**src/rtl/uart_rx_cmd_decoder.sv**
```systemverilog
// Command frame decoder behind the UART receive core: assembles SYNC/ADDR/DATA_H/DATA_L/CSUM
// frames, validates them and issues one-cycle register write/read strobes.
module uart_rx_cmd_decoder #(
  parameter logic [7:0]  SYNC_BYTE      = 8'hA5,
  parameter int unsigned TIMEOUT_CYCLES = 50000,
  parameter int unsigned TIMEOUT_WIDTH  = 16
) (
  input  logic        CLK,
  input  logic        RST_N,
  input  logic        iDE,
  input  logic [7:0]  iDATA,
  input  logic        iPARITY_ERROR,
  input  logic        iRETRY,
  input  logic        iCLEAR_ERR,
  output logic        oWE,
  output logic        oRE,
  output logic [6:0]  oADDR,
  output logic [15:0] oWDATA,
  output logic        oFRAME_ERR,
  output logic [7:0]  oERR_COUNT
);

  // state   | meaning
  // ST_HUNT | idle, waiting for SYNC_BYTE
  // ST_ADDR | expecting R/nW + address byte
  // ST_DATH | expecting DATA_H
  // ST_DATL | expecting DATA_L
  // ST_CSUM | expecting checksum byte
  typedef enum logic [2:0] {
    ST_HUNT,
    ST_ADDR,
    ST_DATH,
    ST_DATL,
    ST_CSUM
  } state_t;

  localparam bit TO_EN = (TIMEOUT_CYCLES != 0);
  localparam logic [TIMEOUT_WIDTH-1:0] TO_LAST =
    TIMEOUT_WIDTH'((TIMEOUT_CYCLES == 0) ? 0 : (TIMEOUT_CYCLES - 1));

  state_t                   state, state_nxt;
  logic [7:0]               acc;
  logic [7:0]               addr_q;
  logic [7:0]               dath_q;
  logic [7:0]               datl_q;
  logic [TIMEOUT_WIDTH-1:0] to_cnt;

  logic       good_byte;
  logic       bad_byte;
  logic       timeout_hit;
  logic [7:0] csum_sum;
  logic       accept;
  logic       abort;

  assign good_byte = iDE & ~iPARITY_ERROR & ~iRETRY;
  assign bad_byte  = (iDE & iPARITY_ERROR) | iRETRY;
  assign csum_sum  = acc + iDATA;

  // Timeout fires on the idle cycle that would take the counter to TIMEOUT_CYCLES;
  // a byte in that same cycle wins because the term requires iDE=0.
  assign timeout_hit = TO_EN && (state != ST_HUNT) && !iDE && (to_cnt == TO_LAST);

  always_ff @(posedge CLK or negedge RST_N) begin
    if (!RST_N) state <= ST_HUNT;
    else        state <= state_nxt;
  end

  always_comb begin
    state_nxt = state;
    accept    = 1'b0;
    abort     = 1'b0;
    if (state == ST_HUNT) begin
      if (good_byte && (iDATA == SYNC_BYTE)) state_nxt = ST_ADDR;
    end else if (bad_byte || timeout_hit) begin
      abort     = 1'b1;
      state_nxt = ST_HUNT;
    end else if (good_byte) begin
      case (state)
        ST_ADDR: state_nxt = ST_DATH;
        ST_DATH: state_nxt = ST_DATL;
        ST_DATL: state_nxt = ST_CSUM;
        ST_CSUM: begin
          state_nxt = ST_HUNT;
          if (csum_sum == 8'h00) accept = 1'b1;
          else                   abort  = 1'b1;
        end
        default: state_nxt = ST_HUNT;
      endcase
    end
  end

  always_ff @(posedge CLK or negedge RST_N) begin
    if (!RST_N) begin
      acc    <= 8'h00;
      addr_q <= 8'h00;
      dath_q <= 8'h00;
      datl_q <= 8'h00;
    end else if (good_byte && !timeout_hit) begin
      case (state)
        ST_ADDR: begin
          addr_q <= iDATA;
          acc    <= iDATA;
        end
        ST_DATH: begin
          dath_q <= iDATA;
          acc    <= csum_sum;
        end
        ST_DATL: begin
          datl_q <= iDATA;
          acc    <= csum_sum;
        end
        default: ;
      endcase
    end
  end

  always_ff @(posedge CLK or negedge RST_N) begin
    if (!RST_N)                          to_cnt <= '0;
    else if (iDE || (state == ST_HUNT))  to_cnt <= '0;
    else                                 to_cnt <= to_cnt + 1'b1;
  end

  always_ff @(posedge CLK or negedge RST_N) begin
    if (!RST_N) begin
      oWE        <= 1'b0;
      oRE        <= 1'b0;
      oADDR      <= 7'h00;
      oWDATA     <= 16'h0000;
      oFRAME_ERR <= 1'b0;
    end else begin
      oWE        <= accept & ~addr_q[7];
      oRE        <= accept &  addr_q[7];
      oFRAME_ERR <= abort;
      if (accept) begin
        oADDR  <= addr_q[6:0];
        oWDATA <= {dath_q, datl_q};
      end
    end
  end

  // A clear coinciding with an abort leaves exactly that one abort counted.
  always_ff @(posedge CLK or negedge RST_N) begin
    if (!RST_N)                             oERR_COUNT <= 8'h00;
    else if (iCLEAR_ERR)                    oERR_COUNT <= abort ? 8'h01 : 8'h00;
    else if (abort && oERR_COUNT != 8'hFF)  oERR_COUNT <= oERR_COUNT + 8'h01;
  end

endmodule

```
**config.mk**
```make
export PLATFORM = asap7
export DESIGN_NAME = uart_rx_cmd_decoder
export DESIGN_NICKNAME = d
export VERILOG_FILES = /design/src/rtl/uart_rx_cmd_decoder.sv
export SDC_FILE = /design/constraint.sdc
export NUM_CORES = 1
export LEC_CHECK = 0
export BUFFER_PORTS_ARGS = -buffer_cell BUFx2_ASAP7_75t_R
export CORE_AREA = 1 1 13.7 13.9
export CORNER = BC
export DETAILED_ROUTE_END_ITERATION = 6
export DIE_AREA = 0 0 14.7 14.9
export PLACE_DENSITY = 0.73
export SETUP_SLACK_MARGIN = 40.0
export SKIP_LAST_GASP = 1
export SYNTH_ARGS = -nofsm -noshare
export SYNTH_HDL_FRONTEND = slang
export SYNTH_SLANG_ARGS = --single-unit
export TNS_END_PERCENT = 1
```
**constraint.sdc**
```tcl
# times in ps, capacitances in fF
create_clock -name CLK -period 348 [get_ports CLK]
set_input_delay 52.2 -clock CLK [delete_from_list [all_inputs] [get_ports CLK]]
set_output_delay 52.2 -clock CLK [all_outputs]
set_load 5 [all_outputs]
```
Yosys cells after proc, flatten, opt, wreduce, memory -nomap -nowiden
Cells that the tools add are included.
Widths: inputs -> output; s select.
Word-level totals
  register bits after elaboration: 85
  bits of input ports: 14
  output and inout port bits: 34
Cells by class
  add/subtract/negate cells: 3
  equality and inequality tests: 8
  mux-type cells: 20
  bitwise gates (word level): 9
  reduce and logical (&&, ||, !) cells: 21
Operator list (number)
  $add 16x1->16 const B: 1
  $eq 16x16->1 const B: 1
  $mux 16: 1
  $mux 8: 2
  $pmux 8 s2: 1
  $mux 3: 4
  $mux 1: 11
  $reduce_and 2->1: 5
  $pmux 3 s3: 1
  $add 8x1->8 const B: 1
  $add 8x8->8: 1
  $eq 8x8->1 const B: 1
  $logic_not 8->1: 1
  $ne 8x8->1 const B: 1
  $eq 3x2->1 const B: 2
  $reduce_bool 3->1: 2
  $and 1x1->1: 5
  $logic_and 1x1->1: 5
  $reduce_bool 2->1: 2
  $eq 3x1->1 const B: 1
  $eq 3x3->1 const B: 1
  $logic_not 3->1: 1
  $not 1->1: 3
  $logic_not 1->1: 2
  4 further kinds: 5

Depth between registers and ports, before layout
Gate-level depths: netlist of run 1.
  depth after elaboration: 10
  mapped depth: 13
  gate-level depth less buffers: 11

Worst setup path before layout of run 1
No wires, ideal clock.
  path kind: register to register
  start point: register acc[0]
  end point: register oWDATA[10]
  data arrival time: 308.3 ps
  data required time: 333.3 ps
  slack: 25.0 ps
  cell stages (with the launch flop): 13
  buffers on the path: 1
  cell sequence: DFFASRHQNx1 > INVx1 > AND2x2 > FAx1 > INVx1 > MAJx2 > MAJx2 > XOR2x2 > OR5x1 > AO221x2 > NOR3x1 > BUFx2 > OA21x2
Between the ends
  cells in the longest elaborated chain, start to end: 7
RTL lines
  start: declaration: RTL line 42  | logic [7:0] acc;
  start signal: assignment: RTL line 102  | acc <= iDATA;
  start signal: assignment: RTL line 106  | acc <= csum_sum;
  start signal: assignment: RTL line 110  | acc <= csum_sum;
  $add 8x8->8: RTL line 57  | assign csum_sum = acc + iDATA;
  $logic_not 8->1: RTL line 84  | if (csum_sum == 8'h00) accept = 1'b1;
  $mux 1: RTL line 84
  $mux 1: RTL line 78  | case (state)
  $mux 1: RTL line 77  | end else if (good_byte) begin
  $mux 1: RTL line 74  | end else if (bad_byte || timeout_hit) begin
  $mux 1: RTL line 72  | if (state == ST_HUNT) begin
  end signal: assignment: RTL line 136  | oWDATA <= {dath_q, datl_q};
  end: declaration: RTL line 18  | output logic [15:0] oWDATA,
Every way passes these cells.
A chain may end at the register's enable or synchronous reset.

Final worst setup path of run 1
  start point: register acc[0]
  end point: register oADDR[2]
Between the ends
  cells in the longest elaborated chain, start to end: 7
RTL lines
  $add 8x8->8: RTL line 57
  $logic_not 8->1: RTL line 84
  $mux 1: RTL line 84
  $mux 1: RTL line 78
  $mux 1: RTL line 77
  $mux 1: RTL line 74
  $mux 1: RTL line 72
  end signal: assignment: RTL line 135  | oADDR <= addr_q[6:0];
  end: declaration: RTL line 17  | output logic [6:0] oADDR,
Every way passes these cells.

==> impl_metrics.yaml, run 1 <==
grt:
  use_m2: 0.173
  track_usage: 0.0766
  use_m4: 0.0233
  globalRoutem3Util: 0.155
  grt_max_degree: 47
  gr-max-usage-layer: "M2"
  grt_pass1_wl_mm: 2.20
  grt_pass1_vias: 4690
  overflow: 0
pwr:
  power.internal_w: 0.000587
  leakage_nw: 42.7
  comb_power_share: 0.432
  ir_drop_v: 0.00260
  netSwitchingFraction: 0.418
  power_density_nw_per_um2: 12200
  p_switching_w: 0.000422
  p_seq_frac: 0.327
  pwr-share-clk: 0.241
yosys:
  synthCells: 512
  syn_avg_cell_area_um2: 0.139
  synthArstFlopShare: 1.00
  synth-seq-area-share: 0.453
  synth_area_um2: 71.1
  synthFlopType: "DFFASRHQNx1"
  ys_ff_latch: 85
  synth_cell_types: 45
  ys_warn_count: 1
drt:
  ant_nets: 0
  wl_per_cell_um: 1.83
  first_pass_iters: 4
  vias: 5030
  routed_via_density: 6.82
  routed_wl_mm: 1.35
  drc: 0
  drt_iter0_markers: 158
sta:
  fin_ws_ps: 37.1
  post-route-period-util: 0.894
  hold_ws_ps: 25.2
  rsz0062_at_grt: "true"
  max_freq_mhz: 3220
  hold_viol_final: 0
  period_needed_ps: 311
  slew_violations: 0
  fin_skew_ps: 3.68
  fin_setup_tns_ps: 0
  max_slew.worst_pin.slew_ps: 169
  slew_headroom: 0.473
  setup_viol: 0
layout:
  nets: 654
  final.fill_count: 852
  stdcell_count: 738
  fin_util: 0.515
  diodes: 0
  drive_gt1_frac: 0.293
  syn_to_final_growth_pct: 16.1
outcome:
  status: "finished clean"
critical_path:
  worstSetupStartpointType: "flip-flop"
  cp_max_fo: 6
  endpoint_kind: "flip-flop"
  crit_arrival_ps: 357
  rrSetupSlack_ps: 37
  r2r_start: "acc[0]$_DFFE_PN0P_"
  ff2ff_path_depth: 13
  worst-setup-path-type: "flip-flop to flip-flop"
  cp_data_required_time_ps: 394
  r2r_end: "oADDR[2]$_DFFE_PN0P_"
worst_hold_path:
  min_path_type: "input pin to flip-flop"
  worstHoldEndpoint: "acc[7]$_DFFE_PN0P_"
  min_from: "iDATA[7]"
  min_path_cells: 3
clock_network:
  clk_latency_ps: 49
  cts.sinks: 85
  cts_hold_buffers: 0
  cts-root-buf: "BUFx4"
  clkTransAtPathRegs_ps: 20
  cts_tree: "done"
  cts_made_buffers: 9
  h-tree-depth: 3
  clockBufferDepth: 2
place:
  place_congestion: 0.583
  pre_cts_ws_ps: 19.2
  placed_cells: 712
  dp_hpwl_um: 953
  portBuffers: 47
die:
  rows: 47
  coreArea_um2: 160
  fp.dieArea_um2: 219
  die_x_um: 14.7
  initial_core_util: 0.444
  ioPinCount: 48
  die_y_um: 14.9
job:
  cap_violations: 0
## critical path, stage by stage, from the launching register on
cell	delay [ps]
DFFASRHQNx1	46
INVx1	10
AND2x2	19
FAx1	20
INVx1	15
MAJx2	23
MAJx2	21
XOR2x2	19
OR5x1	25
AO221x2	37
BUFx6f	19
BUFx4f	15
OR4x1	23
OA21x2	14
## per-layer routing
metal  vias up  wire [um]
M7           -          0
M1        1891          -
M4          40        141
M3         300        694
M2        2799        476
M6           0          0
M5           0         35
## synthesized netlist by cell type (3+ instances only)
library cell / instances / share of area
OR5x1: 3 / 0.0049
OA211x2: 8 / 0.013
OR2x4: 3 / 0.0049
OR3x2: 5 / 0.0072
NOR3x1: 3 / 0.0068
DFFASRHQNx1: 85 / 0.45
OA21x2: 34 / 0.049
AND3x1: 35 / 0.043
MAJx2: 3 / 0.0055
AO22x1: 3 / 0.0055
AO21x1: 47 / 0.058
NAND2x1: 19 / 0.023
OAI21x1: 4 / 0.0066
NAND3x1: 3 / 0.0068
OAI22x1: 4 / 0.0082
OR3x1: 8 / 0.0098
BUFx6f: 3 / 0.0061
XNOR2x2: 8 / 0.018
AND4x1: 6 / 0.0086
XOR2x2: 6 / 0.014
INVx1: 85 / 0.052
NOR2x1: 19 / 0.023
OR4x1: 24 / 0.034
AND2x2: 19 / 0.023
BUFx2: 28 / 0.029
AO32x1: 5 / 0.0082
AOI211x1: 7 / 0.017
OR2x2: 10 / 0.012
## cell type report
type	count	area (um2)	share of cell area
Timing Repair Buffer	63	4.99	0.0604
Tap cell	94	2.74	0.0332
Clock buffer	11	1.33	0.0161
Clock inverter	5	0.671	0.00812
Sequential cell	85	32.2	0.390
Tie cell	85	3.72	0.0450
Multi-Input combinational cell	309	33.1	0.401
Inverter	86	3.82	0.0463
## repair_timing
action / 4_1_cts / 5_1_grt
pin swaps: 4 / 0
setup buffers: 7 / 0
gates resized for setup: 4 / 1
cloned: 2 / 1
endpoints found under the setup margin: 28 / 33
## power by group through the flow
stage / combinational, W / clock (W) / sequential [W]
finish: 0.000436 / 0.000244 / 0.000330
global placement: 0.000404 / 0 / 0.000337
CTS: 0.000428 / 0.000246 / 0.000330
floorplan: 0.000389 / 0 / 0.000324
global route: 0.000452 / 0.000259 / 0.000332
detailed placement: 0.000410 / 0 / 0.000339
## cells by family (layout without fill, tap and decap cells)
| group | count (synthesis) | after routing | share of synthesized area |
|---|---|---|---|
| fa+ha+maj | 4 | 4 | 0.00840 |
| buf+inv | 119 | 165 | 0.0914 |
| other cells | 1 | 85 | 0.000615 |
| xor+xnor | 16 | 16 | 0.0365 |
| compound gates | 123 | 123 | 0.189 |
| flops | 85 | 85 | 0.453 |
| simple gates | 164 | 166 | 0.221 |
## cell usage in the layout, fill, tap and decap left out, types with 10 or more instances in the layout
cell	n
AND2x2	19
AND3x1	35
AO21x1	47
BUFx2	48
BUFx3	11
DFFASRHQNx1	85
INVx1	85
NAND2x1	19
NOR2x1	19
OA21x2	34
OR2x2	10
OR4x1	24
TIEHIx1	85
## worst max-delay path by stage
stage	to	slack, ps	from	cells past startpoint
floorplan	oERR_COUNT[0]$_DFFE_PN0P_	36	acc[0]$_DFFE_PN0P_	12
global placement	oERR_COUNT[0]$_DFFE_PN0P_	22	iDATA[0]	12
detailed placement	oERR_COUNT[0]$_DFFE_PN0P_	19	iDATA[0]	12
CTS	oADDR[1]$_DFFE_PN0P_	38	acc[0]$_DFFE_PN0P_	13
global route	oADDR[3]$_DFFE_PN0P_	28	acc[0]$_DFFE_PN0P_	13
finish	oADDR[2]$_DFFE_PN0P_	37	acc[0]$_DFFE_PN0P_	13
## sequential cells by signal, summed over array words and instances (netlist names), 3 cells and up
name	count
acc	8
addr_q	8
dath_q	8
datl_q	8
oADDR	7
oERR_COUNT	8
oWDATA	16
state	3
to_cnt	16
## metrics by stage
step	cell area (um2)	total power, W
floorplan	75.0	0.000713
global placement	79.2	0.000741
detailed placement	79.2	0.000748
CTS	82.3	0.00100
global route	82.6	0.00104
finish	82.6	0.00101
Power figures use the tool's default switching activity.
==> run 2: changes to the inputs <==
==> constraint.sdc (replaced) <==
# times in ps, capacitances in fF
create_clock -name CLK -period 348 [get_ports CLK]
set_input_delay 17.4 -clock CLK [delete_from_list [all_inputs] [get_ports CLK]]
set_output_delay 17.4 -clock CLK [all_outputs]
set_load 5 [all_outputs]
==> run 2 against run 1 <==
  * Register-to-register slack worse by 7 ps
  * Via count is 2.6% higher
  * Sequential cell count stayed put
  * Utilization is 0.26 points higher
  * Critical endpoint is now oERR_COUNT[0]$_DFFE_PN0P_
==> impl_metrics.yaml, run 2 (same netlist as run 1, synthesis figures left out) <==
grt:
  use_m2: 0.183
  track_usage: 0.0763
  grt_max_degree: 56
  grt_pass1_wl_mm: 2.19
  grt_pass1_vias: 4603
  overflow: 0
  gr-max-usage-layer: "M2"
  globalRoutem3Util: 0.150
  use_m4: 0.0173
critical_path:
  cp_data_required_time_ps: 383
  endpoint_kind: "flip-flop"
  crit_arrival_ps: 353
  worstSetupStartpointType: "flip-flop"
  worst-setup-path-type: "flip-flop to flip-flop"
  cp_max_fo: 6
sta:
  max_slew.worst_pin.slew_ps: 177
  setup_viol: 0
  fin_skew_ps: 3.28
  slew_headroom: 0.448
  max_freq_mhz: 3150
  period_needed_ps: 318
  slew_violations: 0
  rsz0062_at_grt: "true"
  hold_viol_final: 0
  post-route-period-util: 0.914
  fin_setup_tns_ps: 0
die:
  rows: 47
  die_x_um: 14.7
  initial_core_util: 0.444
  coreArea_um2: 160
  ioPinCount: 48
  die_y_um: 14.9
  fp.dieArea_um2: 219
clock_network:
  clockBufferDepth: 2
  cts_made_buffers: 9
  cts.sinks: 85
  cts-root-buf: "BUFx4"
  clkTransAtPathRegs_ps: 19
  h-tree-depth: 3
  cts_tree: "done"
  clk_latency_ps: 48
layout:
  reg_top3: "oWDATA x16, to_cnt x16"
  most-common-layout-cells: "INVx1 (85), DFFASRHQNx1 (85), TIEHIx1 (85)"
  syn_to_final_growth_pct: 16.7
  fin_area_um2: 83.0
  diodes: 0
  drive_gt1_frac: 0.300
  nets: 661
outcome:
  status: "finished clean"
worst_hold_path:
  min_path_type: "input pin to flip-flop"
drt:
  wl_m3_um: 680
  drt_iter0_markers: 135
  first_pass_iters: 3
  m2_length_um: 499
  routed_wl_mm: 1.36
  ant_nets: 0
  routed_via_density: 6.92
  vias: 5159
  drc: 0
  wl_m4_um: 139
  wl_per_cell_um: 1.82
pwr:
  leakage_nw: 43.0
  ir_drop_v: 0.00262
  power_density_nw_per_um2: 12300
  finalPower_w: 0.00102
place:
  dp_hpwl_um: 941
  place_congestion: 0.572
  dpl_cell_area_um2: 79.0
  portBuffers: 47
job:
  cap_violations: 0
run 2: cell count changes in the layout (fill, tap and decap cells not counted):
cell | before | now
BUFx8 | 1 | 2
BUFx2 | 48 | 55
BUFx4f | 2 | 0
AO221x1 | 2 | 3
CKINVDCx5p33 | 1 | 0
BUFx6f | 2 | 3
run 2: final timing paths:
check,startpoint,endpoint,slack (ps),cells past startpoint
worst max register to register,acc[0]$_DFFE_PN0P_,oERR_COUNT[0]$_DFFE_PN0P_,30,12
worst min register to register,acc[7]$_DFFE_PN0P_,acc[7]$_DFFE_PN0P_,41,1
worst max-delay path,acc[0]$_DFFE_PN0P_,oERR_COUNT[0]$_DFFE_PN0P_,30,12
max in group asynchronous,RST_N,dath_q[2]$_DFFE_PN0P_,263,2
min in group asynchronous,RST_N,oERR_COUNT[6]$_DFFE_PN0P_,5,1
worst min-delay path,iDATA[7],acc[7]$_DFFE_PN0P_,3,4
run 2: area by class of cell:
| class | instances | area, um2 |
|---|---|---|
| Tap cell | 94 | 2.74 |
| Multi-Input combinational cell | 310 | 33.2 |
| Timing Repair Buffer | 69 | 5.41 |
| Clock buffer | 12 | 1.50 |
| Tie cell | 85 | 3.72 |
| Sequential cell | 85 | 32.2 |
| Fill cell | 823 | 77.4 |
| Clock inverter | 4 | 0.350 |
| Inverter | 86 | 3.82 |
run 2: power breakdown:
group          total, W  internal [W]  switching, W
sequential     0.000330      0.000292     0.0000383
clock          0.000248      0.000115      0.000134
combinational  0.000444      0.000195      0.000249
run 2: worst max-delay path, stage by stage, from the launching register on:
cell,delay (ps)
DFFASRHQNx1,46
INVx1,12
AND2x2,19
FAx1,16
BUFx3,18
BUFx3,14
XNOR2x2,21
XNOR2x2,24
OR5x1,34
AO221x2,39
BUFx3,20
OR5x1,28
NAND3x1,11
run 2: through the flow:
step,hold slack (ps),util,std cells,setup WS [ps]
6_report,3.46,0.518,745,30.1
5_1_grt,2.28,0.518,745,21.3
4_1_cts,2.21,0.518,745,31.1
3_5_place_dp,41.1,0.493,710,9.60
3_3_place_gp,40.8,0.493,710,15.3
2_1_floorplan,0.497,-,596,35.6
run 2: routing by layer:
| metal | vias to the layer above | part of all wire |
|---|---|---|
| M5 | 0 | 0.027 |
| M6 | 0 | 0 |
| M2 | 2899 | 0.37 |
| M3 | 311 | 0.50 |
| M1 | 1910 | - |
| M7 | - | 0 |
| M4 | 39 | 0.10 |
run 2: what timing repair did:
action	in CTS	in global routing
setup endpoints to repair	34	34
hold buffers	8	0
resized for setup	4	0
setup buffers	8	0
pin swaps	5	0
gates cloned	3	0
endpoints found under the hold margin	11	0
==> run 3: changes to the inputs <==
--- a/config.mk
+++ b/config.mk
@@ -5,7 +5,7 @@
 export SDC_FILE = /design/constraint.sdc
 export NUM_CORES = 1
 export LEC_CHECK = 0
-export BUFFER_PORTS_ARGS = -buffer_cell BUFx2_ASAP7_75t_R
+export BUFFER_PORTS_ARGS = -buffer_cell BUFx3_ASAP7_75t_R
 export CORE_AREA = 1 1 13.7 13.9
 export CORNER = BC
 export DETAILED_ROUTE_END_ITERATION = 6
==> constraint.sdc (replaced) <==
# times in ps, capacitances in fF
create_clock -name CLK -period 348 [get_ports CLK]
set_input_delay 17.4 -clock CLK [delete_from_list [all_inputs] [get_ports CLK]]
set_output_delay 17.4 -clock CLK [all_outputs]
set_load 0.5 [all_outputs]
==> run 3 against run 2 <==
  * The flow now finishes with violations (negative hold slack)
  * Clock power is 2% lower
  * Die area unchanged
  * Largest power group unchanged
  * First-iteration DRC count rose by 8.1%
  * Worst setup slack improved by 6.3 ps
  * Wire length is 1.3% lower
  * Critical path type unchanged
  * Power down 2.6%
  * Global-route usage increased by 0.050 points
==> impl_metrics.yaml, run 3 (same netlist as run 1, synthesis figures left out) <==
place:
  dpl_cell_area_um2: 79.6
  portBuffers: 47
  placed_cells: 710
  pre_cts_ws_ps: 10.6
  place_congestion: 0.574
  dp_hpwl_um: 934
drt:
  drt_iter0_markers: 146
  routed_via_density: 6.88
  routed_wl_mm: 1.34
  first_pass_iters: 4
  wl_per_cell_um: 1.80
  ant_nets: 0
  drc: 0
  vias: 5121
sta:
  slew_violations: 0
  max_slew.worst_pin.slew_ps: 211
  post-route-period-util: 0.895
  max_freq_mhz: 3210
  fin_skew_ps: 4.10
  hold_ws_ps: -0.205
  period_needed_ps: 312
  fin_setup_tns_ps: 0
  rsz0062_at_grt: "true"
  hold_viol_final: 1
  slew_headroom: 0.339
  setup_viol: 0
  fin_ws_ps: 36.4
clock_network:
  clockBufferDepth: 2
  clk_latency_ps: 50
  clkTransAtPathRegs_ps: 21
  cts_made_buffers: 9
  cts-root-buf: "BUFx4"
  cts_tree: "done"
  cts.sinks: 85
  h-tree-depth: 3
worst_hold_path:
  min_path_type: "input pin to asynchronous set/reset pin"
grt:
  overflow: 0
  grt_pass1_wl_mm: 2.21
  grt_max_degree: 86
  grt_pass1_vias: 4621
  track_usage: 0.0768
critical_path:
  crit_arrival_ps: 359
  ff2ff_path_depth: 12
  cp_max_fo: 15
  endpoint_kind: "flip-flop"
  worst-setup-path-type: "flip-flop to flip-flop"
  cp_data_required_time_ps: 395
  worstSetupStartpointType: "flip-flop"
layout:
  stdcell_count: 744
  drive_gt1_frac: 0.300
  final.fill_count: 828
  nets: 660
  reg_top3: "oWDATA x16, to_cnt x16"
  diodes: 0
  fin_area_um2: 83.5
  syn_to_final_growth_pct: 17.3
  most-common-layout-cells: "INVx1 (85), DFFASRHQNx1 (85), TIEHIx1 (85)"
pwr:
  power_density_nw_per_um2: 11900
  leakage_nw: 44.2
  finalPower_w: 0.000996
  ir_drop_v: 0.00329
job:
  cap_violations: 0
die:
  initial_core_util: 0.444
  fp.dieArea_um2: 219
  die_y_um: 14.9
  ioPinCount: 48
  die_x_um: 14.7
  rows: 47
  coreArea_um2: 160
outcome:
  violations: "negative hold slack"
  status: "complete, but fails checks"
run 3: final timing paths:
kind | from | end | slack, ps
hold / removal | RST_N | oADDR[1]$_DFFE_PN0P_ | -0.2
setup reg to reg | acc[0]$_DFFE_PN0P_ | oWDATA[13]$_DFFE_PN0P_ | 36
max in group asynchronous | RST_N | to_cnt[7]$_DFF_PN0_ | 300
hold reg to reg | acc[7]$_DFFE_PN0P_ | acc[7]$_DFFE_PN0P_ | 42
setup / recovery | acc[0]$_DFFE_PN0P_ | oWDATA[13]$_DFFE_PN0P_ | 36
min in group CLK | iDATA[6] | addr_q[6]$_DFFE_PN0P_ | 4
run 3: worst max-delay path, stage by stage, from the launching register on:
cell	delay, ps
DFFASRHQNx1	45
INVx1	10
AND2x2	18
FAx1	20
INVx1	14
MAJx2	23
MAJx2	23
XOR2x2	20
OR5x1	28
AO221x2	37
BUFx6f	22
OR4x1	29
OA21x2	14
run 3: metrics by stage:
stage	hold slack [ps]	util
4_1_cts	2.75	0.520
3_3_place_gp	40.6	0.497
2_1_floorplan	0.497	-
6_report	-0.205	0.520
3_5_place_dp	40.3	0.497
5_1_grt	2.47	0.520
run 3: where the power goes:
group          internal, W  total, W  switching [W]  leakage [nW]
clock network     0.000105  0.000244       0.000139          1.43
logic             0.000193  0.000422       0.000229          34.1
registers         0.000291  0.000330      0.0000382          8.72
total             0.000589  0.000996       0.000407          44.2
run 3: final cells by class:
cell class	instances	area [um2]	area share
Multi-Input combinational cell	307	32.5	0.389
Tap cell	94	2.74	0.0328
Tie cell	85	3.72	0.0445
Timing Repair Buffer	71	6.24	0.0748
Clock inverter	5	0.889	0.0107
Inverter	86	3.82	0.0458
Sequential cell	85	32.2	0.386
Clock buffer	11	1.33	0.0159
run 3: metal layers:
layer	wire, um	vias up	part of all wire	track usage
M1	-	1900	-	-
M2	496	2861	0.37	0.179
M3	666	313	0.50	0.148
M4	133	47	0.099	0.0243
M5	44	0	0.033	0.0257
M6	0	0	0	0
M7	0	-	0	0
run 3: repair_timing:
action,CTS,global route
endpoints found under the setup margin,34,34
gates resized for setup,3,1
endpoints found under the hold margin,16,0
setup buffers,4,1
hold buffers,12,0
cloned,1,0
pin swaps,1,0
